==> config.mk <==
export PLATFORM = ihp-sg13g2
export DESIGN_NAME = change_dispense_ctrl
export DESIGN_NICKNAME = d
export VERILOG_FILES = /design/src/rtl/change_dispense_ctrl.sv
export SDC_FILE = /design/constraint.sdc
export NUM_CORES = 1
export LEC_CHECK = 0
export BUFFER_PORTS_ARGS = -buffer_cell sg13g2_buf_2
export CORE_MARGIN = 20
export CORE_UTILIZATION = 44
export DETAILED_ROUTE_END_ITERATION = 10
export GPL_TIMING_DRIVEN = 0
export SYNTH_ARGS = -nofsm -noshare
export SYNTH_HDL_FRONTEND = slang
export SYNTH_SLANG_ARGS = --single-unit
==> constraint.sdc <==
create_clock -name clk -period 2.1 [get_ports clk]
set_input_delay 0.315 -clock clk [delete_from_list [all_inputs] [get_ports clk]]
set_output_delay 0.315 -clock clk [all_outputs]
set_load 0.005 [all_outputs]
==> src/rtl/change_dispense_ctrl.sv <==
// Change dispenser: pays a cents amount one coin at a time, largest
// denomination first, from a per-denomination coin inventory. Reports any
// unpaid remainder as shortfall and flags a hopper that never acknowledges.
module change_dispense_ctrl #(
    parameter int AMT_W       = 10,
    parameter int CNT_W       = 6,
    parameter int ACK_TIMEOUT = 255
) (
    input  logic             clk,
    input  logic             reset,
    input  logic             start,
    input  logic [AMT_W-1:0] changeAmt,
    input  logic [3:0]       coinIn,
    input  logic             refill,
    input  logic [CNT_W-1:0] refillCnt,
    input  logic             ejectAck,
    output logic             busy,
    output logic [3:0]       ejectCoin,
    output logic             done,
    output logic [AMT_W-1:0] shortfall,
    output logic             fault,
    output logic [CNT_W-1:0] invDollar,
    output logic [CNT_W-1:0] invQuarter,
    output logic [CNT_W-1:0] invDime,
    output logic [CNT_W-1:0] invNickel
);
    localparam int TMR_W = (ACK_TIMEOUT < 2) ? 1 : $clog2(ACK_TIMEOUT + 1);

    typedef enum logic [2:0] {IDLE, SELECT, EJECT, RELEASE, DONE} state_t;

    state_t                  state;
    logic [AMT_W-1:0]        remaining;
    logic [AMT_W-1:0]        curVal;
    logic [TMR_W-1:0]        timer;
    // Index 0 nickel, 1 dime, 2 quarter, 3 dollar (matches one-hot bit order)
    logic [3:0][CNT_W-1:0]   inv;
    logic [3:0]              pickOh;
    logic [AMT_W-1:0]        pickVal;
    logic                    dispense;
    logic                    coinValid;
    logic                    refillNow;

    // Saturating increment for inventory counters
    function automatic logic [CNT_W-1:0] satInc(input logic [CNT_W-1:0] c);
        return (&c) ? c : c + 1'b1;
    endfunction

    assign dispense  = (state == EJECT) && ejectAck;
    assign coinValid = (coinIn != 4'd0) && ((coinIn & (coinIn - 4'd1)) == 4'd0);
    assign refillNow = refill && (state == IDLE);

    assign invNickel  = inv[0];
    assign invDime    = inv[1];
    assign invQuarter = inv[2];
    assign invDollar  = inv[3];

    // Greedy choice: largest coin that fits the remainder and is in stock
    always_comb begin
        pickOh  = 4'b0000;
        pickVal = '0;
        if (remaining >= AMT_W'(100) && inv[3] != '0) begin
            pickOh  = 4'b1000;
            pickVal = AMT_W'(100);
        end else if (remaining >= AMT_W'(25) && inv[2] != '0) begin
            pickOh  = 4'b0100;
            pickVal = AMT_W'(25);
        end else if (remaining >= AMT_W'(10) && inv[1] != '0) begin
            pickOh  = 4'b0010;
            pickVal = AMT_W'(10);
        end else if (remaining >= AMT_W'(5) && inv[0] != '0) begin
            pickOh  = 4'b0001;
            pickVal = AMT_W'(5);
        end
    end

    // Transaction sequencer with registered hopper/status outputs
    always_ff @(posedge clk or posedge reset) begin
        if (reset) begin
            state     <= IDLE;
            remaining <= '0;
            curVal    <= '0;
            timer     <= '0;
            busy      <= 1'b0;
            ejectCoin <= 4'b0000;
            done      <= 1'b0;
            shortfall <= '0;
            fault     <= 1'b0;
        end else begin
            done <= 1'b0;
            case (state)
                IDLE: begin
                    if (start) begin
                        remaining <= changeAmt;
                        shortfall <= '0;
                        fault     <= 1'b0;
                        busy      <= 1'b1;
                        state     <= SELECT;
                    end
                end
                SELECT: begin
                    if (pickOh != 4'b0000) begin
                        ejectCoin <= pickOh;
                        curVal    <= pickVal;
                        timer     <= '0;
                        state     <= EJECT;
                    end else begin
                        shortfall <= remaining;
                        done      <= 1'b1;
                        state     <= DONE;
                    end
                end
                EJECT: begin
                    if (ejectAck) begin
                        remaining <= remaining - curVal;
                        ejectCoin <= 4'b0000;
                        state     <= RELEASE;
                    end else if (timer == TMR_W'(ACK_TIMEOUT - 1)) begin
                        // Hopper never answered: give up, owe the whole remainder
                        ejectCoin <= 4'b0000;
                        fault     <= 1'b1;
                        shortfall <= remaining;
                        done      <= 1'b1;
                        state     <= DONE;
                    end else begin
                        timer <= timer + 1'b1;
                    end
                end
                RELEASE: begin
                    // A level ack must drop before the next coin is requested
                    if (!ejectAck) state <= SELECT;
                end
                DONE: begin
                    busy  <= 1'b0;
                    state <= IDLE;
                end
                default: state <= IDLE;
            endcase
        end
    end

    // Inventory: refill, accepted coins in, dispensed coins out
    always_ff @(posedge clk or posedge reset) begin
        if (reset) begin
            inv <= '0;
        end else begin
            for (int i = 0; i < 4; i++) begin
                if (refillNow) begin
                    inv[i] <= refillCnt;
                end else if (coinValid && coinIn[i] && !(dispense && ejectCoin[i])) begin
                    inv[i] <= satInc(inv[i]);
                end else if (dispense && ejectCoin[i] && !(coinValid && coinIn[i])) begin
                    inv[i] <= inv[i] - 1'b1;
                end
            end
        end
    end

endmodule

==> results_dict.tcl, run 1 <==
set metrics [dict create \
    grt_pass1_wl_um 29200 \
    synth_area_per_cell_um2 14.4 \
    crit_path_end_kind "flop" \
    worstSetupPathType "reg -> reg" \
    diodes 0 \
    die_h_um 178 \
    cts_sinks 68 \
    dieArea_um2 31500 \
    insertion_delay_ns 0.34 \
    min_period_ns 1.86 \
    synth_cell_types 39 \
    cp.required_ns 2.31 \
    wl_metal4_um 748 \
    grt_antenna_before_repair 0 \
    syn_nets 603 \
    whs_ns 0.157 \
    grt_overflow_total 0 \
    place_ws_ns 0.274 \
    ios 66 \
    drv_fanout 1 \
    setup_viol 0 \
    postRouteAntennaNets 0 \
    cts-root-buf "buf_4" \
    synthCells 578 \
    drive_above_1_share_pct 17.6 \
    synth_top_cell_area_share_pct 40.0 \
    tap_cells 0 \
    slew_violations 0 \
    power_density_nw_per_um2 664 \
    cts_tree "built" \
    critPathLaunchType "flop" \
    ir_drop_v 0.00872 \
    routedWlPerCell_um 26.8 \
    port_buffers 65 \
    grt_max_degree 17 \
    dieWidth_um 178 \
    clk_pin_slew_ns 0.04 \
    finalSetupTns_ns 0 \
    violations "fanout limit" \
    wl_metal3_um 8580 \
    start_util_pct 45.8 \
    mostFrequentLayoutCell "buf_2" \
    synth-seq-cells 68 \
    h-tree-depth 4 \
    routed_wl_um 18900 \
    ff2ff_path_depth 12 \
    mostFrequentLayoutCells "buf_2, dfrbpq_1, nand2_1" \
    path_max_fanout 8 \
    numCtsBuffers 17 \
    rows 35 \
    final_nets 721 \
    fin_ws_ns 0.237 \
    wl_metal2_um 9580 \
    viasPerCell 6.46 \
    relSlewSlack_pct 86.3 \
    seq_area_frac_synth_pct 40.0 \
    whs_path_depth 3 \
    gp_congestion 0.508 \
    skew_ns 0.00521 \
    drcViolationCount 0 \
    synthTopCellsByArea "dfrbpq_1, o21ai_1, nand2_1" \
    dr_total_vias 4558 \
    hold_path.class "in -> reg" \
    grt_usage_pct 8.17 \
    hold_viol_final 0 \
    rsz0062_at_grt "false" \
    outcome "complete, but fails checks" \
    core_area_um2 18200 \
    final_util_pct 52.9 \
    areaGrowthSynthToFinish_pct 15.6 \
    syn-cell-area_um2 8320 \
    fill_cells 1059 \
    drt-initial-drc-count 223 \
    drv_cap 0 \
    yosys_warnings 1 \
    place_hpwl_um 15000 \
    fin_crit_sh_pct 88.7 \
    hold_buffers 0 \
    fmax_mhz 537 \
    post-cts-setup-buffers 0 \
    power_leakage_nw 585 \
    ctsResizeCount 0 \
    dr.pass1.iters 4 \
    synth_area_leader_cell "dfrbpq_1" \
    grt_pass1_vias 4405 \
    clockBufferDepth 2 \
    worst_slew_pin_slew_ns 0.343 \
    cp.arrival_ns 2.08 \
]
power by group:
| part | internal (W) | switching [W] | total (W) |
|---|---|---|---|
| Sequential | 0.00243 | 0.000300 | 0.00273 |
| Clock | 0.000591 | 0.000402 | 0.000994 |
| Combinational | 0.00119 | 0.00147 | 0.00266 |
| Total | 0.00421 | 0.00217 | 0.00638 |
critical path: stages, from the launching register on:
cell and delay (ns):
dfrbpq_1 0.18, buf_2 0.08, buf_1 0.14, nor3_2 0.22, and2_1 0.14, buf_2 0.10, buf_1 0.23, a21oi_1 0.08
o21ai_1 0.10, buf_2 0.14, buf_1 0.16, a21oi_1 0.09, a21oi_1 0.08
final timing paths:
kind | slack, ns | startpoint | to
hold reg to reg | 0.28 | shortfall[8] | shortfall[8]
setup reg to reg | 0.24 | state[1] | invQuarter[3]
min in group asynchronous | 0.38 | reset | state[1]
hold / removal | 0.16 | changeAmt[9] | remaining[9]
setup / recovery | 0.24 | state[1] | invQuarter[3]
max in group asynchronous | 1.10 | reset | shortfall[0]
cell families after synthesis:
group / count (synthesis) / synth area share [%]
AOI/OAI and AO/OA: 137 / 16.3
xor gates and xnor gates: 21 / 3.66
buffers and inverters: 73 / 8.92
DFF: 68 / 40.0
muxes: 9 / 1.96
and+or+nand+nor: 270 / 29.1
layer usage:
| metal | global-route usage, % | part of all wire [%] |
|---|---|---|
| Metal2 | 20.7 | 51 |
| Metal5 | 0 | 0 |
| Metal4 | 0.0579 | 4.0 |
| Metal3 | 12.9 | 45 |
synth_stat cells:
master and count:
and2_2 1, and2_1 16, dfrbpq_1 68, or3_1 3, nand2_2 1, a21oi_2 2, o21ai_1 66, nand3b_1 2
nand3_1 32, or2_1 8, nor2_2 1, nor4_2 1, nand2b_2 1, and4_1 6, and3_1 5, inv_2 2
nor4_1 10, xnor2_1 9, buf_4 8, nand2_1 67, nor2_1 47, nor2b_1 11, buf_1 12, nor3_2 3
nor2b_2 4, a22oi_1 21, nor3_1 21, buf_8 10, a21oi_1 32, nand2b_1 16, buf_2 7, mux2_1 9
nand4_1 13, a221oi_1 5, buf_16 1, a21o_1 11, inv_1 33, xor2_1 12, or4_1 1
stage by stage:
step                area, um2  instances  total power, W
global placement         8910        643         0.00522
floorplan                8320        578         0.00451
CTS                      9610        706         0.00639
finish                   9610        706         0.00638
detailed placement       9160        677         0.00539
global route             9610        706         0.00677
flip-flops by register name, summed over array words and instances, names as in the netlist:
name / flops
invDime: 6
invQuarter: 6
fault: 1
remaining: 10
timer: 8
curVal: 6
ejectCoin: 4
invDollar: 6
state: 3
done: 1
invNickel: 6
shortfall: 10
busy: 1
layout make-up:
cell class                 instances  area [um2]  area share (%)
clock inverter                    12        65.3           0.680
inverter                          35         194            2.02
timing repair buffer              99         836            8.70
buffer                            38         548            5.70
clock buffer                      17         392            4.08
sequential                        68        3330            34.7
multi-input combinational        437        4250            44.2
Power figures use the tool's default switching activity.
==> run 2: changes to the inputs <==
- PLACE_DENSITY: unset -> 0.68
==> run 2 against run 1 <==
Compared with the run above:
- the run still ends with fanout limit unresolved
- via count down 1.2%
- final cell count stayed put
- clock skew is 0.0013 ns higher
- power rose by 0.21%
==> results_dict.tcl, run 2 (synthesis results as in run 1) <==
set metrics [dict create \
    mostFrequentLayoutCell "buf_2" \
    routed_wl_um 18800 \
    hold_buffers 0 \
    cp.required_ns 2.31 \
    fill_cells 1110 \
    ios 66 \
    rows 35 \
    wl_metal4_um 932 \
    h-tree-depth 4 \
    ir_drop_v 0.0129 \
    cp.arrival_ns 2.08 \
    fmax_mhz 534 \
    multi_input_area_um2 4250 \
    drt-initial-drc-count 225 \
    viasPerCell 6.38 \
    numCtsBuffers 17 \
    hold_viol_final 0 \
    grt_antenna_before_repair 0 \
    start_util_pct 45.8 \
    layout.cells.non_filler 706 \
    clkPwrFrac_pct 15.5 \
    core_area_um2 18200 \
    cts_tree "built" \
    routedWlPerCell_um 26.6 \
    die_h_um 178 \
    dr.pass1.iters 4 \
    grt_overflow_total 0 \
    skew_ns 0.00654 \
    fin_crit_sh_pct 89.1 \
    critPathTopFamily "buffers and inverters" \
    swShare_pct 34.1 \
    critPathMaxStageDelay_ns 0.25 \
    dr_total_vias 4502 \
    drv_cap 0 \
    worstPathCellList "buf_2, buf_1, nor3_2, and2_1, buf_2, buf_1, a21oi_1, o21ai_1, buf_2, buf_1, a21oi_1, a21oi_1" \
    cts-root-buf "buf_4" \
    gp_congestion 0.514 \
    dp.cells 677 \
    p_switching_w 0.00218 \
    slew_violations 0 \
    drcViolationCount 0 \
    power_leakage_nw 574 \
    drive_above_1_share_pct 17.6 \
    dr.max_layer_used "Metal5" \
    dieArea_um2 31500 \
    postRouteAntennaNets 0 \
    place_hpwl_um 14700 \
    seq_area_um2 3330 \
    crit_path_end_kind "flop" \
    areaGrowthSynthToFinish_pct 15.6 \
    grt_pass1_vias 4562 \
    dieWidth_um 178 \
    final_nets 721 \
    worst_slew_pin_slew_ns 0.341 \
    whs_ns 0.164 \
    path_buf_inv 6 \
    diodes 0 \
    wl_metal2_um 9470 \
    cpMaxStageDelayCell "nor3_2" \
    insertion_delay_ns 0.34 \
    clk_pin_slew_ns 0.03 \
    outcome "complete, but fails checks" \
    hold_path.class "in -> reg" \
    grt_pass1_wl_um 29300 \
    rsz0062_at_grt "false" \
    cts_sinks 68 \
    mostFrequentLayoutCells "buf_2, dfrbpq_1, nand2_1" \
    worstSetupPathType "reg -> reg" \
    critPathLaunchType "flop" \
    ctsResizeCount 0 \
    pwr-share-seq_pct 42.8 \
    post-cts-setup-buffers 0 \
    internal_power_w 0.00421 \
    grt_max_degree 17 \
    power_frac_comb_pct 41.6 \
    violations "fanout limit" \
    biggestRegsByFlops "remaining: 10 flops, shortfall: 10 flops, timer: 8 flops" \
    power_density_nw_per_um2 665 \
    drv_fanout 1 \
    clockBufferDepth 2 \
    port_buffers 65 \
    tap_cells 0 \
    min_period_ns 1.87 \
    relSlewSlack_pct 86.4 \
    path_max_fanout 8 \
    grt_usage_pct 8.21 \
    setup_viol 0 \
    wl_metal3_um 8380 \
]
-- run 2: cell counts in the layout (fill, tap and decap cells not counted) --
No cell type changed its count.
-- run 2: worst paths after layout --
path,start,endpoint,slack [ns],cells after the start
min in group asynchronous,reset,state[2],0.39,3
max in group asynchronous,reset,invNickel[5],1.10,5
setup / recovery,state[1],invQuarter[3],0.23,12
hold reg to reg,shortfall[6],shortfall[6],0.28,2
setup reg to reg,state[1],invQuarter[3],0.23,12
hold / removal,changeAmt[9],remaining[9],0.16,3
-- run 2: power groups by stage --
stage / Combinational [W] / Clock, W / Sequential, W
detailed placement: 0.00263 / 0 / 0.00276
global route: 0.00293 / 0.00106 / 0.00279
global placement: 0.00248 / 0 / 0.00274
finish: 0.00266 / 0.000994 / 0.00274
floorplan: 0.00183 / 0 / 0.00269
CTS: 0.00265 / 0.00101 / 0.00274
-- run 2: cell type report --
type | count | area share, %
multi-input cells | 437 | 44.2
flip-flops and latches | 68 | 34.7
clock inverters | 12 | 0.680
repair buffers | 99 | 8.70
plain buffers | 38 | 5.70
inverters | 35 | 2.02
clock buffers | 17 | 4.08
-- run 2: routing by layer --
layer   track usage, %  vias up
Metal1               -     2307
Metal2            20.7     2052
Metal3            12.8      140
Metal4           0.348        3
Metal5               0        -
-- run 2: metrics by stage --
step / worst slack (ns) / cell area [um2] / power, W / utilization (%) / TNS (ns)
global route: 0.0838 / 9610 / 0.00678 / 52.9 / 0
global placement: -0.223 / 8910 / 0.00522 / 49.1 / -13.55
CTS: 0.273 / 9610 / 0.00640 / 52.9 / 0
floorplan: 0.389 / 8320 / 0.00451 / - / 0
finish: 0.229 / 9610 / 0.00640 / 52.9 / 0
detailed placement: 0.285 / 9160 / 0.00539 / 50.4 / 0
-- run 2: worst min-delay path: stages --
cell and delay (ns):
buf_2 0.06, nor2b_1 0.05, nor3_1 0.04
==> run 3: changes to the inputs <==
- CORE_UTILIZATION: 44 -> 46
- PLACE_DENSITY: 0.68 -> 0.7
==> run 3 against run 2 <==
Compared with the run above:
- the flow still finishes with violations (fanout limit)
- largest power group unchanged
- worst setup slack improved by 0.031 ns
- wire length rose by 0.27%
- design area stayed put
- combinational power barely moved
==> results_dict.tcl, run 3 (synthesis results as in run 1) <==
set metrics [dict create \
    dieWidth_um 174 \
    fmax_mhz 543 \
    power_leakage_nw 530 \
    whs_ns 0.169 \
    wl_metal2_um 9540 \
    ios 66 \
    routed_wl_um 18800 \
    drv_cap 0 \
    hold_viol_final 0 \
    final_nets 721 \
    final_util_pct 55.9 \
    die_h_um 174 \
    critPathMaxStageDelay_ns 0.23 \
    numCtsBuffers 17 \
    dr.pass1.iters 5 \
    drive_above_1_share_pct 17.6 \
    grt_antenna_before_repair 0 \
    clk_pin_slew_ns 0.03 \
    biggestRegsByFlops "remaining: 10 flops, shortfall: 10 flops, timer: 8 flops" \
    clockBufferDepth 2 \
    worstPathCellList "buf_2, buf_1, nor3_2, and2_1, buf_2, buf_1, a21oi_1, o21ai_1, buf_2, buf_1, a21oi_1, a21oi_1" \
    critPathTopFamily "buffers and inverters" \
    slew_violations 0 \
    cp.required_ns 2.30 \
    mostFrequentLayoutCells "buf_2, dfrbpq_1, nand2_1" \
    rsz0062_at_grt "false" \
    wl_metal3_um 8210 \
    worstSetupPathType "reg -> reg" \
    dieArea_um2 30400 \
    drt-initial-drc-count 221 \
    grt_overflow_total 0 \
    outcome "complete, but fails checks" \
    hold_buffers 0 \
    grt_pass1_wl_um 29000 \
    critPathLaunchType "flop" \
    core_area_um2 17200 \
    path_buf_inv 6 \
    worst_slew_pin_slew_ns 0.352 \
    relSlewSlack_pct 86.0 \
    routedWlPerCell_um 26.7 \
    areaGrowthSynthToFinish_pct 15.6 \
    skew_ns 0.00675 \
    mostFrequentLayoutCell "buf_2" \
    violations "fanout limit" \
    cpMaxStageDelayCell "nor3_2" \
    port_buffers 65 \
    start_util_pct 48.3 \
    ir_drop_v 0.0110 \
    place_ws_ns 0.292 \
    cts-root-buf "buf_4" \
    wl_metal4_um 1070 \
    drv_fanout 1 \
    cts_sinks 68 \
    fill_cells 977 \
    power_density_nw_per_um2 664 \
    path_max_fanout 8 \
    grt_pass1_vias 4393 \
    cp.arrival_ns 2.04 \
    post-cts-setup-buffers 0 \
    fin_crit_sh_pct 87.6 \
    h-tree-depth 4 \
    cts_tree "built" \
    place_hpwl_um 14900 \
    tap_cells 0 \
    setup_viol 0 \
    crit_path_end_kind "flop" \
    ctsResizeCount 0 \
    gp_congestion 0.499 \
    min_period_ns 1.84 \
    diodes 0 \
    hold_path.class "in -> reg" \
    drcViolationCount 0 \
    grt_usage_pct 8.24 \
    viasPerCell 6.58 \
    rows 34 \
    postRouteAntennaNets 0 \
    grt_max_degree 17 \
    dr_total_vias 4645 \
    insertion_delay_ns 0.34 \
    fin_ws_ns 0.260 \
]
==> run 3: cell counts in the layout (fill, tap and decap cells not counted) <==
Identical to the previous run, type by type.
==> run 3: layout make-up <==
type / count / area, um2 / area share [%]
Multi-Input combinational cell: 437 / 4250 / 44.2
Sequential cell: 68 / 3330 / 34.7
Timing Repair Buffer: 99 / 836 / 8.70
Buffer: 38 / 548 / 5.70
Clock buffer: 17 / 392 / 4.08
Inverter: 35 / 194 / 2.02
Clock inverter: 12 / 65.3 / 0.680
==> run 3: worst paths after layout <==
check / end / slack, ns / from / depth (start not counted)
setup / recovery: invQuarter[4] / 0.26 / state[1] / 12
hold / removal: remaining[9] / 0.17 / changeAmt[9] / 3
setup reg to reg: invQuarter[4] / 0.26 / state[1] / 12
hold reg to reg: shortfall[1] / 0.28 / shortfall[1] / 2
max in group asynchronous: invDime[2] / 1.10 / reset / 5
min in group asynchronous: invDollar[4] / 0.35 / reset / 3
==> run 3: layer usage <==
| metal | part of all wire [%] | track usage, % | vias up |
|---|---|---|---|
| Metal2 | 51 | 21.1 | 2169 |
| Metal5 | 0.14 | 0 | - |
| Metal1 | - | - | 2301 |
| Metal4 | 5.7 | 0.206 | 4 |
| Metal3 | 44 | 12.7 | 171 |
==> run 3: report_power, final <==
| group | internal, W | switching [W] |
|---|---|---|
| combinational | 0.00119 | 0.00147 |
| clock | 0.000591 | 0.000395 |
| sequential | 0.00243 | 0.000302 |
| total | 0.00421 | 0.00217 |
==> run 3: per-stage QoR <==
stage,cells,cell area (um2),TNS (ns),power (W)
3_3_place_gp,643,8910,-10.82,0.00521
2_1_floorplan,578,8320,0,0.00451
3_5_place_dp,677,9160,0,0.00538
6_report,706,9610,0,0.00638
4_1_cts,706,9610,0,0.00639
5_1_grt,706,9610,0,0.00676
==> run 3: tightest hold or removal path: stages <==
cell and delay [ns]:
buf_2 0.06, nor2b_1 0.06, nor3_1 0.04
